==> src/rtl/rll_pkg.sv <==
// rtl/rll_pkg.sv - shared state type, lockout limit and bit-to-key index mapping for rll_key_unit
package rll_pkg;

    typedef enum logic [1:0] {
        IDLE    = 2'd0,
        LOAD    = 2'd1,
        ARMED   = 2'd2,
        LOCKOUT = 2'd3
    } rll_state_t;

    localparam int LOCKOUT_LIMIT = 3;

    // Data bits wrap around the key when DATA_W exceeds KEY_W.
    function automatic int key_index(input int bit_idx, input int key_w);
        return bit_idx % key_w;
    endfunction

endpackage

==> src/rtl/rll_key_gate_bank.sv <==
// rtl/rll_key_gate_bank.sv - combinational XOR/XNOR key-gate array over a DATA_W-bit word
module rll_key_gate_bank
    import rll_pkg::*;
#(
    parameter int               KEY_W   = 32,
    parameter int               DATA_W  = 32,
    parameter logic [KEY_W-1:0] KEY_POL = '0
) (
    input  logic [KEY_W-1:0]  key,
    input  logic [DATA_W-1:0] data,
    output logic [DATA_W-1:0] gated
);

    for (genvar i = 0; i < DATA_W; i++) begin : g_gate
        localparam int J = key_index(i, KEY_W);
        assign gated[i] = data[i] ^ key[J] ^ KEY_POL[J];
    end

endmodule

==> src/rtl/rll_key_unit.sv <==
// rtl/rll_key_unit.sv - serial key loader with atomic commit and registered keyed datapath
// Optional lockout after repeated malformed loads: define RLL_KEY_LOCKOUT_EN.
module rll_key_unit
    import rll_pkg::*;
#(
    parameter int               KEY_W   = 32,
    parameter int               CHUNK_W = 8,
    parameter int               DATA_W  = 32,
    parameter logic [KEY_W-1:0] KEY_POL = '0
) (
    input  logic               clk,
    input  logic               rst_n,
    input  logic               key_vld,
    output logic               key_rdy,
    input  logic [CHUNK_W-1:0] key_data,
    input  logic               key_last,
    output logic               key_err,
    output logic               key_locked,
    input  logic               in_vld,
    output logic               in_rdy,
    input  logic [DATA_W-1:0]  in_data,
    output logic               out_vld,
    input  logic               out_rdy,
    output logic [DATA_W-1:0]  out_data
);

    localparam int NBEATS = KEY_W / CHUNK_W;
    localparam int CNT_W  = (NBEATS > 1) ? $clog2(NBEATS) : 1;
    localparam logic [CNT_W-1:0] LAST_BEAT = CNT_W'(NBEATS - 1);

    rll_state_t         state;
    logic [KEY_W-1:0]   staging;
    logic [KEY_W-1:0]   staging_next;
    logic [KEY_W-1:0]   live_key;
    logic [CNT_W-1:0]   beat_cnt;
    logic [DATA_W-1:0]  gated;
    logic               beat_fire;
    logic               is_final;
    logic               load_err;
    logic               commit;
    int                 base;
`ifdef RLL_KEY_LOCKOUT_EN
    logic [1:0]         err_cnt;
`endif

    assign key_rdy   = (state != LOCKOUT);
    assign in_rdy    = key_locked && (!out_vld || out_rdy);
    assign beat_fire = key_vld && key_rdy;
    assign is_final  = (beat_cnt == LAST_BEAT);
    assign load_err  = beat_fire && (key_last != is_final);
    assign commit    = beat_fire && key_last && is_final;

    // The commit value must include the beat arriving on the commit edge.
    always_comb begin
        base         = int'(beat_cnt) * CHUNK_W;
        staging_next = staging;
        staging_next[base +: CHUNK_W] = key_data;
    end

    rll_key_gate_bank #(
        .KEY_W   (KEY_W),
        .DATA_W  (DATA_W),
        .KEY_POL (KEY_POL)
    ) u_gate_bank (
        .key   (live_key),
        .data  (in_data),
        .gated (gated)
    );

    always_ff @(posedge clk or negedge rst_n) begin
        if (!rst_n) begin
            state      <= IDLE;
            staging    <= '0;
            live_key   <= '0;
            beat_cnt   <= '0;
            key_err    <= 1'b0;
            key_locked <= 1'b0;
            out_vld    <= 1'b0;
            out_data   <= '0;
`ifdef RLL_KEY_LOCKOUT_EN
            err_cnt    <= 2'd0;
`endif
        end else begin
            key_err <= 1'b0;
            if (beat_fire) begin
                if (load_err) begin
                    key_err  <= 1'b1;
                    staging  <= '0;
                    beat_cnt <= '0;
`ifdef RLL_KEY_LOCKOUT_EN
                    if (err_cnt == 2'(LOCKOUT_LIMIT - 1)) begin
                        state      <= LOCKOUT;
                        live_key   <= '0;
                        key_locked <= 1'b0;
                    end else begin
                        err_cnt <= err_cnt + 2'd1;
                        state   <= key_locked ? ARMED : IDLE;
                    end
`else
                    state <= key_locked ? ARMED : IDLE;
`endif
                end else if (commit) begin
                    live_key   <= staging_next;
                    staging    <= '0;
                    beat_cnt   <= '0;
                    state      <= ARMED;
                    key_locked <= 1'b1;
`ifdef RLL_KEY_LOCKOUT_EN
                    err_cnt    <= 2'd0;
`endif
                end else begin
                    staging  <= staging_next;
                    beat_cnt <= beat_cnt + CNT_W'(1);
                    state    <= LOAD;
                end
            end

            // Words are gated with the key live at capture and never touched again.
            if (in_vld && in_rdy) begin
                out_data <= gated;
                out_vld  <= 1'b1;
            end else if (out_rdy) begin
                out_vld <= 1'b0;
            end
        end
    end

endmodule

==> config.mk <==
export PLATFORM = ihp-sg13g2
export DESIGN_NAME = rll_key_unit
export DESIGN_NICKNAME = d
export VERILOG_FILES = /design/src/rtl/rll_pkg.sv /design/src/rtl/rll_key_gate_bank.sv /design/src/rtl/rll_key_unit.sv
export SDC_FILE = /design/constraint.sdc
export NUM_CORES = 1
export LEC_CHECK = 0
export BUFFER_PORTS_ARGS = -buffer_cell sg13g2_buf_2
export CAP_MARGIN = 40
export CORE_ASPECT_RATIO = 1.2
export CORE_MARGIN = 17
export CORE_UTILIZATION = 60
export CTS_BUF_LIST = sg13g2_buf_4
export DETAILED_ROUTE_END_ITERATION = 16
export PLACE_DENSITY = 0.86
export SLEW_MARGIN = 20
export SYNTH_ARGS = -nofsm -noshare
export SYNTH_HDL_FRONTEND = slang
export SYNTH_SLANG_ARGS = --single-unit
==> constraint.sdc <==
create_clock -name clk -period 3.04 [get_ports clk]
set_input_delay 0.304 -clock clk [delete_from_list [all_inputs] [get_ports clk]]
set_output_delay 0.304 -clock clk [all_outputs]
set_load 0.05 [all_outputs]
==> flow_summary.yaml, run 1 <==
outcome:
  status: "complete, but fails checks"
  violations: "fanout limit"
routing:
  routed-wl-metal3_um: 5702
  ant_nets: 0
  post_drt_wl_per_cell_um: 28.18
  drtIter0Drc: 209
  drc: 0
  top_layer_used: "Metal5"
  vias: 3047
  viasPerCell: 6.361
  drt-pass1-iter-count: 4
  wl_metal4_um: 466
  finalWirelength_um: 13500
  metal2Wirelength_um: 7290
worst_setup_path:
  cp.required_ps: 3220
  worstSetupStartpoint: "beat_cnt[1]$_DFFE_PN0P_"
  critical_path_arrival_ps: 1640
  critPathMaxStageDelay_ps: 310
  slowest_stage: "nand4_1"
  endpoint_kind: "register"
  criticalPathCategory: "register to register"
  startpoint_type: "register"
  critical_path.most_common_cell: "buf_1"
  cp_cell_sequence: "and2_1 > nand4_1 > buf_1 > buf_1 > mux2_1"
  crit_family: "simple AND/OR/NAND/NOR gates"
  cp_max_fo: 8
  reg2reg_from: "beat_cnt[1]$_DFFE_PN0P_"
  cp_num_buf_inv: 2
placement:
  dp_hpwl_um: 10600
  port-buffer-count: 82
  place_congestion: 0.4900
  dp_slack_ps: 1525
clock_network:
  post-cts-setup-buffer-count: 0
  cts_buffer_depth: 2
  cts_buffers: 17
  post_cts_resized: 0
  clk_latency_ps: 300
  postCtsHoldBufs: 0
  root_buffer: "buf_4"
  cts_sinks: 95
  h-tree-depth: 4
  path_clk_slew_ps: 50
  cts_tree: "done"
sta:
  report.final.slew_viol_count: 0
  drv_fanout: 1
  finClkSkew_ps: 10.34
  setup-tns-final_ps: 0
  finalCritPeriodShare_pct: 48.24
  fin_ws_ps: 1573
  setup_viol: 0
  hold_viol: 0
  rsz0062_at_grt: "no"
  relSlewSlack_pct: 78.65
  fmax_mhz: 681.8
  final.min_clock_period_ps: 1467
  worstMarginPinSlew_ps: 535.3
floorplanning:
  core_area_mm2: 0.01272
  rows: 32
  io-pin-count: 83
  die_w_um: 139.5
  die_area_mm2: 0.02239
  start_util_pct: 62.97
  die_h_um: 160.5
  tap_cells: 0
cells_and_area:
  layout_common_cells: "dfrbpq_1, buf_2, mux2_1"
  seq_area_mm2: 0.004654
  final_util_pct: 70.73
  num_antenna_cells: 0
  nNetsFinal: 526
  drive_gt1_share_pct: 20.88
  layout_commonest_cell: "dfrbpq_1"
  multi_input_area_mm2: 0.002988
  fillers: 557
  syn_to_final_growth_pct: 12.33
yosys:
  synthSimpleGateAreaFrac_pct: 10.11
  synth_top_cell_area_share_pct: 58.12
  synth_xor_area_share_pct: 5.982
  synth_area_mm2: 0.008007
  syn_avg_cell_area_um2: 22.00
  synthesis.nets: 410
  ys_types: 24
  synth_area_leaders: "dfrbpq_1, mux2_1, xor2_1"
  synth_mux_area_share_pct: 16.32
  post-synth-top-area-cell: "dfrbpq_1"
  synth_compound_area_share_pct: 4.917
  synth_comb_area_leader: "multiplexers"
  ys_ff_latch: 95
  syn_inst: 364
  yosysSeqAreaShare_pct: 58.12
  yosys_warnings: 1
global_route:
  antenna_found_initial: 0
  grt_pass1_vias: 3173
  grt_pass1_wl_um: 21090
  overflow: 0
  grt_max_degree: 17
  grtUsageTotal_pct: 8.561
pwr:
  total_power_uw: 4402
  power.leakage_uw: 0.2904
  power_density_mw_per_mm2: 489.4
  peakVddDrop_mv: 4.124
worst_hold_path:
  hold_path.class: "primary input to register"
  hp-start: "in_vld"
run:
  max_cap_violations: 0
[registers in the layout, summed over array words and instances, names as in the netlist]
signal	count
live_key	32
out_data	32
staging	24
beat_cnt	2
state	2
key_err	1
key_locked	1
out_vld	1
[cell families (layout without fill, tap and decap cells)]
logic type                count (synthesis)  after routing
DFF                                      95             95
and+or+nand+nor                          85             85
muxes                                    72             72
AOI/OAI and AO/OA                        42             42
buffers and inverters                    37            152
xor gates and xnor gates                 33             33
[synth_stat cells]
library cell  instances
nand4_1              26
nor3_1                1
buf_4                 3
mux2_1               72
inv_1                12
xor2_1               32
nor2b_1              21
a21oi_1               1
dfrbpq_1             95
nand2_1              10
buf_2                 8
and2_1                3
nor3_2                1
nor4_1                1
a221oi_1              1
buf_8                 5
a21o_1                2
and3_1                1
nand2b_1              2
xnor2_1               1
buf_1                 9
nand3_1              17
o21ai_1              38
nor2_1                2
[where the power goes]
part | internal (µW) | switching [µW]
clock network | 205 | 251
registers | 2400 | 213
logic | 565 | 769
total | 3170 | 1230
[through the flow]
| stage | area, µm² | std cells | hold slack, ps |
|---|---|---|---|
| 2_1_floorplan | 8007 | 364 | 276.9 |
| 3_3_place_gp | 8742 | 461 | 290.6 |
| 3_5_place_dp | 8742 | 461 | 292.1 |
| 4_1_cts | 8994 | 479 | 181.8 |
| 5_1_grt | 8994 | 479 | 164.4 |
| 6_report | 8994 | 479 | 195.8 |
[final timing paths]
kind,slack (ps),cells after the start,end
max,1570,5,live_key[6]$_DFFE_PN0P_
min,200,3,out_vld$_DFFE_PN0P_
max reg2reg,1570,5,live_key[6]$_DFFE_PN0P_
min reg2reg,300,2,staging[19]$_DFFE_PN0P_
max in group asynchronous,1920,5,out_data[21]$_DFFE_PN0P_
min in group asynchronous,250,1,out_data[5]$_DFFE_PN0P_
[worst min-delay path, cell delays in order]
cell and delay [ps]:
buf_2 60, nand3_1 40, nand2_1 50
[final cells by class]
class / count / share of cell area (%)
clock inverter: 1 / 0.06052
multi-input combinational: 232 / 33.23
inverter: 12 / 0.7262
timing repair buffer: 122 / 11.50
sequential: 95 / 51.75
clock buffer: 17 / 2.744
[routing by layer]
metal	vias up	track usage, %
Metal1	1583	-
Metal2	1367	22.50
Metal3	94	12.86
Metal4	3	0
Metal5	-	0
Power figures use the tool's default switching activity.
==> run 2: changes to the inputs <==
--- a/config.mk
+++ b/config.mk
@@ -5,14 +5,15 @@
 export SDC_FILE = /design/constraint.sdc
 export NUM_CORES = 1
 export LEC_CHECK = 0
+export ABC_AREA = 1
 export BUFFER_PORTS_ARGS = -buffer_cell sg13g2_buf_2
 export CAP_MARGIN = 40
 export CORE_ASPECT_RATIO = 1.2
 export CORE_MARGIN = 17
-export CORE_UTILIZATION = 60
+export CORE_UTILIZATION = 59
 export CTS_BUF_LIST = sg13g2_buf_4
 export DETAILED_ROUTE_END_ITERATION = 16
-export PLACE_DENSITY = 0.86
+export PLACE_DENSITY = 0.82
 export SLEW_MARGIN = 20
 export SYNTH_ARGS = -nofsm -noshare
 export SYNTH_HDL_FRONTEND = slang
==> constraint.sdc (replaced) <==
create_clock -name clk -period 1.35 [get_ports clk]
set_input_delay 0.135 -clock clk [delete_from_list [all_inputs] [get_ports clk]]
set_output_delay 0.135 -clock clk [all_outputs]
set_load 0.05 [all_outputs]
==> run 2 against run 1 <==
Effect of this change:
- the flow still finishes with violations (fanout limit)
- first-iteration DRC count down 11%
- area after synthesis up 20%
- critical path depth up 1
- critical endpoint is now staging[26]$_DFFE_PN0P_
==> flow_summary.yaml, run 2 <==
placement:
  dp_hpwl_um: 13090
  place_congestion: 0.5052
  port-buffer-count: 82
  placed_cell_area_mm2: 0.01041
yosys:
  yosys_warnings: 1
  synth_commonest_cells: "nand2_1, nand2_2, dfrbpq_1"
  synth_top_cell_area_share_pct: 52.56
  synthSimpleGateAreaFrac_pct: 36.68
  synthFlopType: "dfrbpq_1"
  synth_comb_area_leader: "simple AND/OR/NAND/NOR gates"
  synth_area_mm2: 0.009600
  ys_types: 18
  post-synth-top-count-cell: "nand2_1"
  syn_inst: 595
  syn_avg_cell_area_um2: 16.13
  ys_ff_latch: 103
  yosysSeqAreaShare_pct: 52.56
  synth_xor_area_share_pct: 4.838
  post-synth-top-area-cell: "dfrbpq_1"
  synth_area_leaders: "dfrbpq_1, nand2_1, nand2_2"
  synth_compound_area_share_pct: 0.3780
  synth_mux_area_share_pct: 0
  synthesis.nets: 641
cells_and_area:
  drive_gt1_share_pct: 31.97
  final_area_mm2: 0.01070
  nNetsFinal: 774
  reg_top3: "live_key x32, out_data x32, staging x32"
  num_antenna_cells: 0
  layout_common_cells: "nand2_1, nand2_2, dfrbpq_1"
  fillers: 805
  layout_commonest_cell: "nand2_1"
  final_util_pct: 67.70
  syn_to_final_growth_pct: 11.47
sta:
  hold_viol: 0
  worstMarginPinSlew_ps: 268.6
  finalCritPeriodShare_pct: 86.68
  report.final.slew_viol_count: 0
  final.min_clock_period_ps: 1170
  finClkSkew_ps: 5.858
  hold_ws_ps: 47.01
  fmax_mhz: 854.6
  drv_fanout: 1
  relSlewSlack_pct: 89.29
  rsz0062_at_grt: "no"
  setup_viol: 0
  setup-tns-final_ps: 0
routing:
  top_layer_used: "Metal4"
  viasPerCell: 5.434
  drtIter0Drc: 187
  routed-wl-metal3_um: 7249
  drt-pass1-iter-count: 4
  finalWirelength_um: 16340
  post_drt_wl_per_cell_um: 22.23
  metal2Wirelength_um: 8679
  ant_nets: 0
  wl_metal4_um: 407
  drc: 0
  vias: 3994
worst_setup_path:
  critical_path_arrival_ps: 1340
  reg2reg_depth: 6
  worstSetupStartpoint: "beat_cnt[1]$_DFFE_PN0P_"
  reg2reg_from: "beat_cnt[1]$_DFFE_PN0P_"
  startpoint_type: "register"
  endpoint_kind: "register"
  cp_max_fo: 8
  r2r_end: "staging[26]$_DFFE_PN0P_"
  cp.required_ps: 1520
  criticalPathCategory: "register to register"
  r2r_slack_ps: 180
pwr:
  pwr-share-clk_pct: 10.9
  peakVddDrop_mv: 14.68
  power.leakage_uw: 0.3732
  combPwrFrac_pct: 30.3
  total_power_uw: 10310
  p_sw_share_pct: 29.82
  p_int_uw: 7239
  p_switching_uw: 3076
  seqPwrFrac_pct: 58.8
  power_density_mw_per_mm2: 963.9
clock_network:
  h-tree-depth: 4
  post_cts_resized: 0
  cts_buffer_depth: 2
  cts_buffers: 17
  root_buffer: "buf_4"
  postCtsHoldBufs: 0
  cts_tree: "done"
  path_clk_slew_ps: 50
  cts_sinks: 103
  post-cts-setup-buffer-count: 0
  clk_latency_ps: 290
global_route:
  grtUsageTotal_pct: 8.807
  grt_pass1_wl_um: 26580
  grt_max_degree: 17
  antenna_found_initial: 0
  grt_pass1_vias: 4316
  overflow: 0
worst_hold_path:
  whs_endpoint: "state[1]$_DFFE_PN0P_"
  hold_path.class: "primary input to register"
  hp-start: "key_vld"
  holdPathStages: 3
floorplanning:
  rows: 36
  io-pin-count: 83
  tap_cells: 0
  start_util_pct: 60.73
  die_w_um: 150.4
  core_area_mm2: 0.01581
  die_h_um: 173.7
  die_area_mm2: 0.02614
outcome:
  violations: "fanout limit"
  status: "complete, but fails checks"
run:
  max_cap_violations: 0
-- run 2: cell count changes after synthesis, moves of 7 or more --
| cell | delta |
|---|---|
| nand2_2 | +120 |
| dfrbpq_1 | +8 |
| nor2b_1 | -12 |
| nand2_1 | +218 |
| nand3_1 | +9 |
| buf_8 | +7 |
| nor2_1 | +12 |
| o21ai_1 | -38 |
| nand4_1 | -26 |
| mux2_1 | -72 |
| nor3_1 | +8 |
-- run 2: worst max path at each step --
stage	slack [ps]	end
floorplan	410	out_data[11]$_DFFE_PN0P_
global placement	210	live_key[15]$_DFFE_PN0P_
detailed placement	210	live_key[15]$_DFFE_PN0P_
CTS	180	live_key[15]$_DFFE_PN0P_
global route	60	live_key[29]$_DFFE_PN0P_
finish	180	staging[26]$_DFFE_PN0P_
-- run 2: worst max-delay path, stage by stage, from the launching register on --
cell,delay [ps]
dfrbpq_1,300
buf_1,190
buf_1,180
nand3_1,160
nand2_1,110
nand2_2,60
nand2_1,50
-- run 2: per-layer routing --
layer | vias up | GRT usage [%]
Metal5 | - | 0
Metal4 | 0 | 0
Metal3 | 66 | 14.30
Metal2 | 1756 | 21.54
Metal1 | 2172 | -
-- run 2: kinds of logic (layout without fill, tap and decap cells) --
family / count (synthesis) / count (layout)
compound gates: 4 / 4
simple gates: 411 / 411
xor+xnor: 32 / 32
buf+inv: 45 / 185
flops: 103 / 103
-- run 2: final cells by class --
cell class | instances | area, µm² | share of cell area [%]
Sequential cell | 103 | 5046 | 47.15
Timing Repair Buffer | 141 | 1232 | 11.51
Multi-Input combinational cell | 447 | 4023 | 37.59
Clock buffer | 17 | 246.8 | 2.306
Inverter | 18 | 105.2 | 0.9834
Clock inverter | 9 | 48.99 | 0.4578
-- run 2: power by group through the flow --
stage                     logic, µW  registers (µW)  clock network [µW]
after floorplan                1940            6550                   0
after detailed placement       3130            6130                   0
final                          3130            6060                1120
after CTS                      3150            6070                1160
after global routing           3460            6150                1260
after global placement         3070            6100                   0
-- run 2: stage by stage --
stage	cells	setup WS [ps]
final	735	179.9
after global routing	735	60.97
after CTS	735	183.3
after detailed placement	709	209.0
after global placement	709	214.0
after floorplan	595	411.8
==> run 3: changes to the inputs <==
==> constraint.sdc (replaced) <==
create_clock -name clk -period 1.3 [get_ports clk]
set_input_delay 0.13 -clock clk [delete_from_list [all_inputs] [get_ports clk]]
set_output_delay 0.13 -clock clk [all_outputs]
set_load 0.05 [all_outputs]
==> run 3 against run 2 <==
Effect of this change:
- the run still ends with fanout limit unresolved
- via count is 4.4% higher
- utilization fell by 0.069 points
- critical path type unchanged
- total power rose by 4.3%
==> flow_summary.yaml, run 3 (same netlist as run 2, synthesis figures left out) <==
sta:
  finClkSkew_ps: 6.021
  hold_viol: 0
  report.final.slew_viol_count: 0
  relSlewSlack_pct: 90.23
  worstMarginPinSlew_ps: 245.0
  rsz0062_at_grt: "no"
  drv_fanout: 1
  final.min_clock_period_ps: 1105
  finalCritPeriodShare_pct: 85.01
  setup-tns-final_ps: 0
  fmax_mhz: 904.9
  setup_viol: 0
clock_network:
  root_buffer: "buf_4"
  post_cts_resized: 0
  cts_sinks: 103
  postCtsHoldBufs: 0
  post-cts-setup-buffer-count: 0
  path_clk_slew_ps: 50
  cts_buffers: 17
  h-tree-depth: 4
  cts_tree: "done"
  cts_buffer_depth: 2
  clk_latency_ps: 290
global_route:
  grt_pass1_vias: 4360
  grtUsageTotal_pct: 8.992
  metal4_usage_pct: 0.5041
  grtUsagemetal3_pct: 13.98
  grt_pass1_wl_um: 26910
  use_metal2_pct: 22.25
  antenna_found_initial: 0
  grt_max_degree: 17
  overflow: 0
  top_usage_layer: "Metal2"
worst_setup_path:
  cp_cell_sequence: "buf_1 > buf_1 > nand3_1 > nand2_1 > nand2_1 > nand2_2"
  cp_max_fo: 8
  critPathMaxStageDelay_ps: 240
  cp.required_ps: 1480
  endpoint_kind: "register"
  critical_path_arrival_ps: 1280
  startpoint_type: "register"
  slowest_stage: "dfrbpq_1"
  criticalPathCategory: "register to register"
pwr:
  total_power_uw: 10760
  power.leakage_uw: 0.3824
  pwr-share-clk_pct: 10.7
  seqPwrFrac_pct: 58.4
  p_sw_share_pct: 30.16
  p_switching_uw: 3245
  power_density_mw_per_mm2: 1007
  peakVddDrop_mv: 10.93
  combPwrFrac_pct: 30.9
  p_int_uw: 7515
floorplanning:
  die_h_um: 173.7
  io-pin-count: 83
  start_util_pct: 60.73
  tap_cells: 0
  die_area_mm2: 0.02614
  rows: 36
  die_w_um: 150.4
  core_area_mm2: 0.01581
routing:
  drt-pass1-iter-count: 4
  finalWirelength_um: 16840
  drc: 0
  ant_nets: 0
  post_drt_wl_per_cell_um: 22.79
  vias: 4171
  drtIter0Drc: 248
  viasPerCell: 5.644
placement:
  dp_hpwl_um: 13860
  port-buffer-count: 82
  dp_cells: 713
  place_congestion: 0.5043
cells_and_area:
  layout_common_cells: "nand2_1, nand2_2, dfrbpq_1"
  reg_top3: "live_key x32, out_data x32, staging x32"
  drive_gt1_share_pct: 31.66
  syn_to_final_growth_pct: 11.36
  instances_no_fill: 739
  nNetsFinal: 778
  layout_commonest_cell: "nand2_1"
  num_antenna_cells: 0
worst_hold_path:
  hold_path.class: "primary input to register"
outcome:
  status: "complete, but fails checks"
  violations: "fanout limit"
run:
  max_cap_violations: 0
==> run 3: cell count changes in the layout (fill, tap and decap cells not counted) <==
cell,change
buf_1,+5
buf_8,-3
buf_2,+1
buf_4,+1
==> run 3: path summary, 6_finish.rpt <==
check | startpoint | end | slack, ps | cells past startpoint
worst max-delay path | beat_cnt[0]$_DFFE_PN0P_ | live_key[14]$_DFFE_PN0P_ | 190 | 6
worst min-delay path | in_vld | out_vld$_DFFE_PN0P_ | 20 | 3
worst max register to register | beat_cnt[0]$_DFFE_PN0P_ | live_key[14]$_DFFE_PN0P_ | 190 | 6
worst min register to register | out_data[1]$_DFFE_PN0P_ | out_data[1]$_DFFE_PN0P_ | 300 | 2
max in group asynchronous | rst_n | out_data[12]$_DFFE_PN0P_ | 740 | 3
min in group asynchronous | rst_n | staging[30]$_DFFE_PN0P_ | 90 | 1
==> run 3: power by group through the flow <==
stage          clock network (µW)  logic [µW]  registers, µW
2_1_floorplan                   0        2020           6800
3_3_place_gp                    0        3190           6310
3_5_place_dp                    0        3310           6350
4_1_cts                      1180        3320           6290
5_1_grt                      1290        3650           6370
6_report                     1160        3320           6280
==> run 3: area by class of cell <==
class | instances | area [µm²]
Inverter | 18 | 105.2
Fill cell | 766 | 5117
Clock inverter | 9 | 48.99
Sequential cell | 103 | 5046
Multi-Input combinational cell | 447 | 4023
Clock buffer | 17 | 246.8
Timing Repair Buffer | 145 | 1221
==> run 3: worst max-delay path, delay by kind of cell, from the launching register on <==
family,cells,cell delay (ps)
flops,1,240
buf+inv,2,390
simple gates,4,360
==> run 3: routing by layer <==
layer / share of wire [%] / wire (µm) / vias to the layer above
Metal1: - / - / 2182
Metal3: 44 / 7355 / 116
Metal2: 51 / 8665 / 1873
Metal4: 4.9 / 818 / 0
Metal5: 0 / 0 / -
==> run 3: stage by stage <==
step                hold WS [ps]  instance area (µm²)  util, %  setup WS (ps)
CTS                        4.826                10690    67.63          178.5
finish                     20.16                10690    67.63          194.9
detailed placement         285.0                10390    65.76          240.8
global route               3.663                10690    67.63          76.17
global placement           281.4                10390    65.76          270.1
floorplan                  227.0                 9600        -          361.8
